**src/rtl/perceptron_pkg.sv**
```systemverilog
// Shared state type and arithmetic helpers for perceptron_trainer.
// Training support is selected by the PERCEPTRON_TRAIN_EN macro in the consuming modules.
package perceptron_pkg;

    typedef enum logic [2:0] {
        ST_IDLE,
        ST_MAC,
        ST_DECIDE,
        ST_UPDATE,
        ST_RESP
    } state_t;

    // Accumulator width that holds bias plus N_IN full-scale products without overflow.
    function automatic int unsigned acc_width(input int unsigned n_in,
                                              input int unsigned x_w,
                                              input int unsigned w_w);
        return w_w + x_w + $clog2(n_in + 1) + 1;
    endfunction

    // Signed add clamped to the range of a w-bit two's-complement value.
    function automatic int sat_add(input int a, input int b, input int unsigned w);
        int sum;
        int hi;
        int lo;
        sum = a + b;
        hi  = (1 <<< (w - 1)) - 1;
        lo  = -(1 <<< (w - 1));
        if (sum > hi) begin
            return hi;
        end
        if (sum < lo) begin
            return lo;
        end
        return sum;
    endfunction

endpackage

```
**src/rtl/perceptron_weight_rf.sv**
```systemverilog
// Weight and bias register file: write port, serial read mux and parallel saturating update.
// The update path exists only when PERCEPTRON_TRAIN_EN is defined.
module perceptron_weight_rf
    import perceptron_pkg::*;
#(
    parameter  int unsigned N_IN = 7,
    parameter  int unsigned X_W  = 4,
    parameter  int unsigned W_W  = 8,
    localparam int unsigned AW   = $clog2(N_IN + 1)
) (
    input  logic                  clk,
    input  logic                  rst,
    input  logic                  wr_en,
    input  logic [AW-1:0]         wr_addr,
    input  logic signed [W_W-1:0] wr_data,
    input  logic [AW-1:0]         rd_idx,
    output logic signed [W_W-1:0] rd_weight,
    output logic signed [W_W-1:0] bias,
    input  logic                  upd,
    input  logic                  upd_label,
    input  logic [N_IN*X_W-1:0]   upd_x
);

    logic signed [W_W-1:0] w [N_IN];

`ifdef PERCEPTRON_TRAIN_EN
    logic signed [W_W-1:0] w_upd [N_IN];
    logic signed [W_W-1:0] bias_upd;

    // Label 1 pulls weights toward the sample, label 0 pushes them away.
    always_comb begin
        for (int i = 0; i < int'(N_IN); i++) begin
            if (upd_label) begin
                w_upd[i] = W_W'(sat_add(int'(w[i]), int'(upd_x[i*X_W +: X_W]), W_W));
            end else begin
                w_upd[i] = W_W'(sat_add(int'(w[i]), -int'(upd_x[i*X_W +: X_W]), W_W));
            end
        end
        bias_upd = W_W'(sat_add(int'(bias), upd_label ? 1 : -1, W_W));
    end
`else
    logic unused_upd;
    assign unused_upd = &{1'b0, upd, upd_label, upd_x};
`endif

    always_ff @(posedge clk) begin
        if (rst) begin
            for (int i = 0; i < int'(N_IN); i++) begin
                w[i] <= '0;
            end
            bias <= '0;
`ifdef PERCEPTRON_TRAIN_EN
        end else if (upd) begin
            for (int i = 0; i < int'(N_IN); i++) begin
                w[i] <= w_upd[i];
            end
            bias <= bias_upd;
`endif
        end else if (wr_en) begin
            for (int i = 0; i < int'(N_IN); i++) begin
                if (wr_addr == AW'(i)) begin
                    w[i] <= wr_data;
                end
            end
            if (wr_addr == AW'(N_IN)) begin
                bias <= wr_data;
            end
        end
    end

    always_comb begin
        rd_weight = '0;
        for (int i = 0; i < int'(N_IN); i++) begin
            if (rd_idx == AW'(i)) begin
                rd_weight = w[i];
            end
        end
    end

endmodule

```
**src/rtl/perceptron_trainer.sv**
```systemverilog
// Serial-MAC perceptron with valid/ready sample and result ports and a direct weight write port.
// Define PERCEPTRON_TRAIN_EN to build the perceptron learning-rule update.
module perceptron_trainer
    import perceptron_pkg::*;
#(
    parameter  int unsigned N_IN  = 7,
    parameter  int unsigned X_W   = 4,
    parameter  int unsigned W_W   = 8,
    localparam int unsigned ACC_W = acc_width(N_IN, X_W, W_W),
    localparam int unsigned AW    = $clog2(N_IN + 1)
) (
    input  logic                    clk,
    input  logic                    rst,
    input  logic                    in_valid,
    output logic                    in_ready,
    input  logic [N_IN*X_W-1:0]     in_x,
    input  logic                    in_label,
    input  logic                    in_train,
    output logic                    out_valid,
    input  logic                    out_ready,
    output logic                    out_class,
    output logic signed [ACC_W-1:0] out_score,
    output logic                    out_updated,
    input  logic                    wr_en,
    input  logic [AW-1:0]           wr_addr,
    input  logic signed [W_W-1:0]   wr_data
);

    state_t                  state;
    state_t                  state_next;
    logic [N_IN*X_W-1:0]     x_q;
    logic signed [ACC_W-1:0] acc;
    logic [AW-1:0]           idx;
    logic                    class_q;
    logic                    updated;
    logic                    label_q;

    logic                    accept;
    logic                    wr_ok;
    logic                    mac_last;
    logic                    cls_c;
    logic                    do_update;
    logic                    upd_strobe;
    logic [X_W-1:0]          x_sel;
    logic signed [W_W-1:0]   rd_weight;
    logic signed [W_W-1:0]   bias;
    logic signed [ACC_W-1:0] w_ext;
    logic signed [ACC_W-1:0] x_ext;
    logic signed [ACC_W-1:0] prod;

    assign in_ready = (state == ST_IDLE) && !wr_en && !rst;
    assign accept   = in_valid && in_ready;
    assign wr_ok    = wr_en && (state == ST_IDLE);
    assign mac_last = (idx == AW'(N_IN - 1));
    assign cls_c    = !acc[ACC_W-1];

`ifdef PERCEPTRON_TRAIN_EN
    logic train_q;
    assign do_update = train_q && (cls_c != label_q);
`else
    logic unused_train;
    assign unused_train = &{1'b0, in_train};
    assign do_update    = 1'b0;
`endif

    perceptron_weight_rf #(
        .N_IN (N_IN),
        .X_W  (X_W),
        .W_W  (W_W)
    ) u_rf (
        .clk       (clk),
        .rst       (rst),
        .wr_en     (wr_ok),
        .wr_addr   (wr_addr),
        .wr_data   (wr_data),
        .rd_idx    (idx),
        .rd_weight (rd_weight),
        .bias      (bias),
        .upd       (upd_strobe),
        .upd_label (label_q),
        .upd_x     (x_q)
    );

    always_comb begin
        x_sel = '0;
        for (int i = 0; i < int'(N_IN); i++) begin
            if (idx == AW'(i)) begin
                x_sel = x_q[i*X_W +: X_W];
            end
        end
    end

    // Signed weight times unsigned feature, both widened to the accumulator width.
    assign w_ext = {{(ACC_W - W_W){rd_weight[W_W-1]}}, rd_weight};
    assign x_ext = {{(ACC_W - X_W){1'b0}}, x_sel};
    assign prod  = w_ext * x_ext;

    always_ff @(posedge clk) begin
        if (rst) begin
            state <= ST_IDLE;
        end else begin
            state <= state_next;
        end
    end

    always_comb begin
        state_next = state;
        upd_strobe = 1'b0;
        case (state)
            ST_IDLE: begin
                if (accept) begin
                    state_next = ST_MAC;
                end
            end
            ST_MAC: begin
                if (mac_last) begin
                    state_next = ST_DECIDE;
                end
            end
            ST_DECIDE: begin
                state_next = do_update ? ST_UPDATE : ST_RESP;
            end
`ifdef PERCEPTRON_TRAIN_EN
            ST_UPDATE: begin
                upd_strobe = 1'b1;
                state_next = ST_RESP;
            end
`endif
            ST_RESP: begin
                if (out_valid && out_ready) begin
                    state_next = ST_IDLE;
                end
            end
            default: begin
                state_next = ST_IDLE;
            end
        endcase
    end

    // Datapath; RESP spends its first cycle loading the result registers.
    always_ff @(posedge clk) begin
        if (rst) begin
            x_q         <= '0;
            acc         <= '0;
            idx         <= '0;
            class_q     <= 1'b0;
            updated     <= 1'b0;
            label_q     <= 1'b0;
`ifdef PERCEPTRON_TRAIN_EN
            train_q     <= 1'b0;
`endif
            out_valid   <= 1'b0;
            out_class   <= 1'b0;
            out_score   <= '0;
            out_updated <= 1'b0;
        end else begin
            case (state)
                ST_IDLE: begin
                    if (accept) begin
                        x_q     <= in_x;
                        acc     <= {{(ACC_W - W_W){bias[W_W-1]}}, bias};
                        idx     <= '0;
                        updated <= 1'b0;
`ifdef PERCEPTRON_TRAIN_EN
                        label_q <= in_label;
                        train_q <= in_train;
`endif
                    end
                end
                ST_MAC: begin
                    acc <= acc + prod;
                    if (!mac_last) begin
                        idx <= idx + AW'(1);
                    end
                end
                ST_DECIDE: begin
                    class_q <= cls_c;
                end
`ifdef PERCEPTRON_TRAIN_EN
                ST_UPDATE: begin
                    updated <= 1'b1;
                end
`endif
                ST_RESP: begin
                    if (!out_valid) begin
                        out_valid   <= 1'b1;
                        out_class   <= class_q;
                        out_score   <= acc;
                        out_updated <= updated;
                    end else if (out_ready) begin
                        out_valid <= 1'b0;
                        updated   <= 1'b0;
                    end
                end
                default: begin
                end
            endcase
        end
    end

`ifndef PERCEPTRON_TRAIN_EN
    logic unused_label;
    assign unused_label = &{1'b0, in_label};
`endif

endmodule

```
**config.mk**
```make
export PLATFORM = asap7
export DESIGN_NAME = perceptron_trainer
export DESIGN_NICKNAME = d
export VERILOG_FILES = /design/src/rtl/perceptron_pkg.sv /design/src/rtl/perceptron_weight_rf.sv /design/src/rtl/perceptron_trainer.sv
export SDC_FILE = /design/constraint.sdc
export NUM_CORES = 1
export LEC_CHECK = 0
export BUFFER_PORTS_ARGS = -buffer_cell BUFx2_ASAP7_75t_R
export CORE_MARGIN = 1.5
export CORE_UTILIZATION = 50
export CORNER = BC
export DETAILED_ROUTE_END_ITERATION = 8
export PLACE_DENSITY = 0.72
export SLEW_MARGIN = 20
export SYNTH_ARGS = -nofsm -noshare
export SYNTH_HDL_FRONTEND = slang
export SYNTH_SLANG_ARGS = --single-unit
```
**constraint.sdc**
```tcl
# times in ps, capacitances in fF
create_clock -name clk -period 1185 [get_ports clk]
set_input_delay 118.5 -clock clk [delete_from_list [all_inputs] [get_ports clk]]
set_output_delay 118.5 -clock clk [all_outputs]
set_load 1 [all_outputs]
```
==> results.txt, run 1 <==
r2r endpoint -> acc[13]$_SDFFE_PP0P_
clock power share -> 42.1%
gr usage total -> 8.61%
Fill cells -> 1254
TritonCTS clock tree -> built
Fin Hold WS -> 45.8 ps
io pins -> 66
P_leak -> 90.1 nW
utilization after layout -> 55.3%
Setup TNS Final -> 0 ps
pwr/cell area -> 3410 nW/um^2
CTS sink count -> 133
switch share -> 29.8%
Worst EP required -> 1232 ps
routed vias -> 8656
Logic pwr share -> 16.6%
crit path kind -> register to register
CP startpoint -> idx[1]$_SDFFE_PP0P_
total grt overflow -> 0
syn nets -> 1049
synthesized area per cell -> 0.126 sq um
Gates resized, CTS repair -> 0
Initial Util -> 51.2%
vias in the first global route -> 7851
final count of hold timing violations -> 0
reg2reg start -> idx[1]$_SDFFE_PP0P_
Clk Latency, worst-skew pair -> 65 ps
status -> finished, final reports clean
max layer used -> M5
FMAX -> 1300 MHz
Final Cycle Share -> 64.8%
number of buffers added on ports -> 62
fin nets -> 1066
vias per cell -> 7.69
Slew @ Worst Pin -> 227 ps
synthesized area -> 123 sq um
post-route insts no fill -> 1125
Placed Cells -> 1093
Min-Delay Path Class -> register to register
first-pass GRT wire length -> 3920 um
RSZ-0062 raised after global routing -> false
largest net degree at the start of global routing -> 60
violation count after the first detailed-routing iteration -> 134
Yosys reg bits -> 133
Die ar. -> 350 sq um
crit start category -> register
Setup crit end kind -> register
Antenna Nets Post-Route -> 0
Final Critical Period -> 768 ps
floorplan row count -> 57
final setup fails -> 0
Syn. warnings -> 1
RePlAce Congestion -> 0.553
residual DRC count -> 0
Sw Pwr -> 0.135 mW
WL M4 -> 217 um
Die W -> 18.7 um
worst rel slew slack -> 29.1%
wl on M2 -> 999 um
Main synth FF type -> DFFHQNx1
r2r setup slk -> 417 ps
Die Span Y -> 18.7 um
H-tree depth -> 4
Reg power frac -> 41.2%
Post-CTS Setup Repair Bufs -> 0
layout cell share with drive strength beyond 1 -> 34.3%
Antenna Cells -> 0
worst vdd ir -> 1.26 mV
post-DR wirelength/cell -> 2.17 um
Detailed Route WL -> 2440 um
Clock Skews -> 6.05 ps
Synth cell types -> 49
CTS root buf -> BUFx4
Maximum Capacitance Violations -> 0
clock buffer depth -> 2
Synth async-reset ratio -> 0%
Reg2Reg Depth -> 21
cell-internal power -> 0.319 mW
post-synthesis sequential area ratio -> 31.4%
CTS clk-pin slew, worst paths -> 13 ps
1st-pass router iterations -> 4
crit path DAT -> 815 ps
Slew Limit Fails -> 0
CTS Hold Bufs -> 0
area delta synth->final -> 7.93%
CORE AREA -> 241 sq um
Setup crit end -> acc[13]$_SDFFE_PP0P_
M3 wire length -> 1180 um
total CTS buffers -> 17
cell count after synthesis -> 981
largest fanout on the critical path -> 25
dpl hpwl -> 1680 um
[cell usage in the layout (no fill, tap or decap), types with 12 or more instances in the layout]
cell type  Yosys  final
OR2x2         14     14
OA211x2       54     54
OA21x2        59     59
AND2x2        52     52
OAI21x1       51     51
BUFx2         51     63
OAI22x1       13     13
FAx1          22     22
BUFx10         0     16
AND3x1        29     29
XNOR2x2       33     33
NAND2x1       62     61
AOI21x1       12     12
NOR2x1        12     12
DFFHQNx1     133    133
INVx1        114    114
AO21x1        85     85
OR3x1         72     72
[power by group through the flow]
stage               Clock [mW]  Combinational (mW)  Sequential [mW]
floorplan                    0              0.0678            0.191
global placement             0              0.0745            0.193
detailed placement           0              0.0749            0.193
CTS                      0.192              0.0753            0.187
global route             0.198              0.0787            0.188
finish                   0.191              0.0755            0.187
[cell families after synthesis]
logic type                 count (synthesis)  synth area share [%]
AOI/OAI and AO/OA                        316                  29.2
and+or+nand+nor                          275                  20.7
buffers and inverters                    184                  8.64
DFF                                      133                  31.4
xor gates and xnor gates                  41                  5.34
adders and majority gates                 31                  4.60
other                                      1                0.0354
[routing by layer]
metal  global-route usage [%]  vias to the layer above
M1                          -                     3365
M2                       20.6                     4787
M3                       17.2                      455
M4                       2.40                       49
M5                       1.69                        0
M6                          0                        0
M7                          0                        -
[worst max-delay path, stage by stage, from the launching register on]
cell and delay [ps]:
DFFHQNx1 106, INVx4 34, OR3x1 56, OA22x2 33, NAND3x1 25, NAND2x1 15, FAx1 42, INVx1 15
FAx1 54, FAx1 103, AOI22x1 29, AO221x1 27, NAND2x1 11, MAJx2 23, MAJx2 28, NAND2x1 12
AO31x2 22, OA31x2 23, AND5x2 28, NOR3x1 12, OR3x1 23, AOI221x1 11
[synthesized netlist by cell type, types with 2 or more instances]
library cell,number,area (sq um)
OR2x2,14,1.22
XOR2x2,7,1.12
AO22x1,10,1.31
BUFx6f,5,0.729
NAND2x2,2,0.292
AO211x2,4,0.933
AND3x1,29,2.54
AOI211x1,6,1.05
AO32x1,2,0.233
NAND2x1,62,5.42
DFFHQNx1,133,38.8
NOR3x1,3,0.481
OAI22x1,13,1.90
XNOR2x2,33,5.29
AND4x1,9,0.919
BUFx3,8,0.700
AO221x1,8,1.17
OR4x1,11,1.12
OA211x2,54,6.30
BUFx4,2,0.204
OAI21x1,51,5.95
OA31x2,4,0.875
MAJx2,9,1.18
NOR2x1,12,1.05
OA22x2,2,0.292
AND2x2,52,4.55
AOI221x1,4,0.816
AO21x1,85,7.44
OR3x1,72,6.30
INVx2,2,0.117
BUFx2,51,3.72
INVx1,114,4.99
FAx1,22,4.49
OA21x2,59,6.02
NAND3x1,2,0.321
AOI21x1,12,1.40
[registers in the layout (all words and copies together), names as in the netlist]
name	flops
acc	16
class_q	1
idx	3
out_class	1
out_score	16
out_valid	1
state	3
u_rf.bias	8
u_rf.w	56
x_q	28
[through the flow]
| stage | cell area, sq um | setup WS, ps | total power, mW |
|---|---|---|---|
| 5_1_grt | 133 | 398 | 0.464 |
| 3_3_place_gp | 126 | 441 | 0.267 |
| 2_1_floorplan | 123 | 556 | 0.259 |
| 3_5_place_dp | 126 | 435 | 0.268 |
| 6_report | 133 | 417 | 0.454 |
| 4_1_cts | 133 | 425 | 0.454 |
[how the worst min path moves through the flow]
stage	to	slack, ps	start	cells past startpoint
floorplan	acc[1]$_SDFFE_PP0P_	43	acc[1]$_SDFFE_PP0P_	1
global placement	acc[1]$_SDFFE_PP0P_	45	acc[1]$_SDFFE_PP0P_	1
global route	acc[1]$_SDFFE_PP0P_	47	acc[1]$_SDFFE_PP0P_	1
CTS	acc[1]$_SDFFE_PP0P_	45	acc[1]$_SDFFE_PP0P_	1
detailed placement	acc[1]$_SDFFE_PP0P_	45	acc[1]$_SDFFE_PP0P_	1
finish	acc[1]$_SDFFE_PP0P_	46	acc[1]$_SDFFE_PP0P_	1
[layout make-up]
type	count	area [sq um]	area share, %
timing repair buffer	65	4.78	3.59
tie	1	0.0437	0.0328
clock inverter	13	3.21	2.41
tap	114	3.32	2.50
inverter	117	5.19	3.90
sequential	133	38.8	29.1
clock buffer	19	3.88	2.91
multi-input combinational	663	74.0	55.5
No activity file was read; power rests on OpenSTA's default activity.
==> inputs of run 2 (changes only) <==
Settings changed: ABC_AREA set to 1.
Clock period 1185 ps to 769 ps, I/O delays scaled along.
==> run 2 against run 1 <==
Compared with the run above:
- sequential cell count unchanged
- non-clock buffer count is 1 lower
- global-route usage is essentially flat
==> results.txt, run 2 <==
Final Critical Period -> 654 ps (-113 ps)
CTS clk-pin slew, worst paths -> 17 ps (+4 ps)
CORE AREA -> 239 sq um (-0.69%)
Die W -> 18.6 um (-0.59%)
Antenna Cells -> 0 (unchanged)
Syn. warnings -> 1 (unchanged)
routed vias -> 8385 (-3.1%)
total CTS buffers -> 17 (unchanged)
Clk Latency, worst-skew pair -> 65 ps (about the same)
Synth area leaders -> DFFHQNx1, INVx1, NOR2x1
post-place setup slack -> 114 ps (-321 ps)
Synth cell types -> 43 (-12%)
Setup crit end kind -> register
Post-CTS Setup Repair Bufs -> 0 (unchanged)
post-DR wirelength/cell -> 2.05 um (-5.7%)
Die Span Y -> 18.6 um (-0.59%)
Setup TNS Final -> 0 ps (unchanged)
number of buffers added on ports -> 62 (unchanged)
violation count after the first detailed-routing iteration -> 134 (unchanged)
synthesized area -> 122 sq um (-1.4%)
r2r setup slk -> 115 ps (-303 ps)
worst rel slew slack -> 47.4% (+18 points)
Die ar. -> 346 sq um (-1.2%)
area share of the largest cell type after synthesis -> 31.9% (+0.45 points)
Initial Util -> 50.8% (-0.37 points)
synthesized area per cell -> 0.123 sq um (-2.5%)
post-synthesis sequential area ratio -> 31.9% (+0.45 points)
setup ws final -> 115 ps (-303 ps)
most frequent cells in the layout -> INVx1, DFFHQNx1, NOR2x1
1st-pass router iterations -> 2 (-2)
M3 wire length -> 1200 um (+1.7%)
WL M4 -> 191 um (-12%)
biggest regs -> u_rf.w: 56 flops, x_q: 28 flops
Buf/Inv on CP -> 4 (+2)
worst vdd ir -> 2.33 mV (+85%)
Slew Limit Fails -> 0 (unchanged)
crit path kind -> register to register
leading area contributor after synthesis -> DFFHQNx1
Worst path most repeated cell -> INVx1
first-pass GRT wire length -> 3870 um (-1.1%)
H-tree depth -> 4 (unchanged)
residual DRC count -> 0 (unchanged)
status -> finished, final reports clean
final count of hold timing violations -> 0 (unchanged)
Antenna Nets Post-Route -> 0 (unchanged)
Final Cycle Share -> 85.1% (+20 points)
Maximum Capacitance Violations -> 0 (unchanged)
r2r endpoint -> acc[14]$_SDFFE_PP0P_
Reg2Reg Depth -> 26 (+24%)
Worst EP required -> 821 ps (-411 ps)
CP startpoint -> idx[0]$_SDFFE_PP0P_
Synth async-reset ratio -> 0% (unchanged)
Clock Skews -> 6.11 ps (+0.0590 ps)
floorplan row count -> 57 (unchanged)
largest net degree at the start of global routing -> 64 (+6.7%)
Min-Delay Path Class -> primary input to register
TritonCTS clock tree -> built
dpl hpwl -> 1810 um (+7.8%)
most common cell after layout, fill and taps aside -> INVx1
Critical Path Max Stage Delay -> 77 ps (-29 ps)
cell count after synthesis -> 992 (+1.1%)
vias per cell -> 7.18 (-6.7%)
Detailed Route WL -> 2390 um (-2.0%)
largest fanout on the critical path -> 10 (-60%)
delay-heaviest family, CP -> compound AO/OA/AOI/OAI gates
CP max-delay cell -> DFFHQNx1
Slew @ Worst Pin -> 168 ps (-58.6 ps)
Largest register FFs -> 56 (unchanged)
syn nets -> 1060 (+1.0%)
Critical Path Stages -> 26 (+24%)
Fin Hold WS -> 23.3 ps (-22.4 ps)
CTS Hold Bufs -> 0 (unchanged)
fin nets -> 1109 (+4.0%)
RSZ-0062 raised after global routing -> false
Top reg by flops -> u_rf.w
gr usage total -> 8.61% (about the same)
vias in the first global route -> 7812 (-0.50%)
layout cell share with drive strength beyond 1 -> 23.5% (-11 points)
reg2reg start -> idx[0]$_SDFFE_PP0P_
P_leak -> 86.4 nW (-4.1%)
Setup crit end -> acc[14]$_SDFFE_PP0P_
final setup fails -> 0 (unchanged)
crit path DAT -> 706 ps (-109 ps)
io pins -> 66 (unchanged)
crit start category -> register
hold_sp -> in_x[20]
most frequent cell after synthesis -> INVx1
Yosys reg bits -> 133 (unchanged)
pwr/cell area -> 5060 nW/um^2 (+48%)
Post-synth top cells -> INVx1, DFFHQNx1, NOR2x1
wl on M2 -> 949 um (-5.0%)
Gates resized, CTS repair -> 0 (unchanged)
Main synth FF type -> DFFHQNx1
RePlAce Congestion -> 0.561 (+1.4%)
FMAX -> 1530 MHz (+17%)
clock buffer depth -> 2 (unchanged)
total grt overflow -> 0 (unchanged)
area delta synth->final -> 9.64%
CTS sink count -> 133 (unchanged)
CTS root buf -> BUFx4
==> run 2: how the worst min path moves through the flow <==
stage                                 to  depth (start not counted)  slack, ps
2_1_floorplan  out_score[3]$_SDFFE_PP0P_                          1         35
3_3_place_gp   out_score[4]$_SDFFE_PP0P_                          1         36
3_5_place_dp   out_score[4]$_SDFFE_PP0P_                          1         37
4_1_cts              x_q[8]$_SDFFE_PP0P_                          2         24
5_1_grt              x_q[8]$_SDFFE_PP0P_                          2         21
6_report            x_q[20]$_SDFFE_PP0P_                          2         23
==> run 2: logic make-up after synthesis <==
group | synth area share, %
AO/OA/AOI/OAI | 26.1
XOR/XNOR | 4.23
adder cells (fa/ha/maj) | 3.80
buffers and inverters | 9.52
flip-flops | 31.9
other | 0.0360
AND/OR/NAND/NOR | 24.4
==> run 2: worst register-to-register path: stages (launching register included) <==
cell and delay, ps:
DFFHQNx1 77, NAND2x2 46, NOR2x2 29, AO32x1 32, AO221x1 23, AO21x1 16
AO221x1 34, AND2x2 26, FAx1 41, FAx1 56, FAx1 50, INVx1 12
NAND2x1 13, INVx1 9, AO21x1 21, AO21x1 21, AND2x2 18, INVx1 8
AOI22x1 10, AND2x2 24, NOR2x1 8, INVx1 8, AOI21x1 15, OAI21x1 13
AOI21x1 12, OAI21x1 12, AOI21x1 9
==> run 2: area by class of cell <==
type	count	area, sq um
fillers	1237	106
multi-input cells	636	71.3
flip-flops and latches	133	38.8
inverters	188	8.49
repair buffers	64	4.69
clock buffers	18	3.81
well taps	114	3.32
clock inverters	14	2.99
tie cells	1	0.0437
==> run 2: routing by layer <==
layer | up-vias | GRT usage (%) | share of wire, %
M1 | 3315 | - | -
M2 | 4655 | 20.0 | 40
M3 | 360 | 17.8 | 50
M4 | 55 | 2.20 | 8.0
M5 | 0 | 1.72 | 2.0
M6 | 0 | 0 | 0
M7 | - | 0 | 0
==> run 2: per-stage QoR <==
step,utilization (%),total power [mW],cells,area (sq um)
final,55.7,0.674,1168,133
after CTS,55.7,0.676,1168,133
after detailed placement,52.9,0.380,1136,127
after global routing,55.7,0.689,1168,133
after floorplan,-,0.368,992,122
after global placement,52.9,0.379,1136,127
==> run 2: where the power goes <==
part | total, mW | switching [mW] | internal [mW] | leakage (nW)
combinational | 0.0908 | 0.0570 | 0.0337 | 59.3
clock | 0.303 | 0.144 | 0.159 | 5.21
sequential | 0.281 | 0.00691 | 0.274 | 21.8
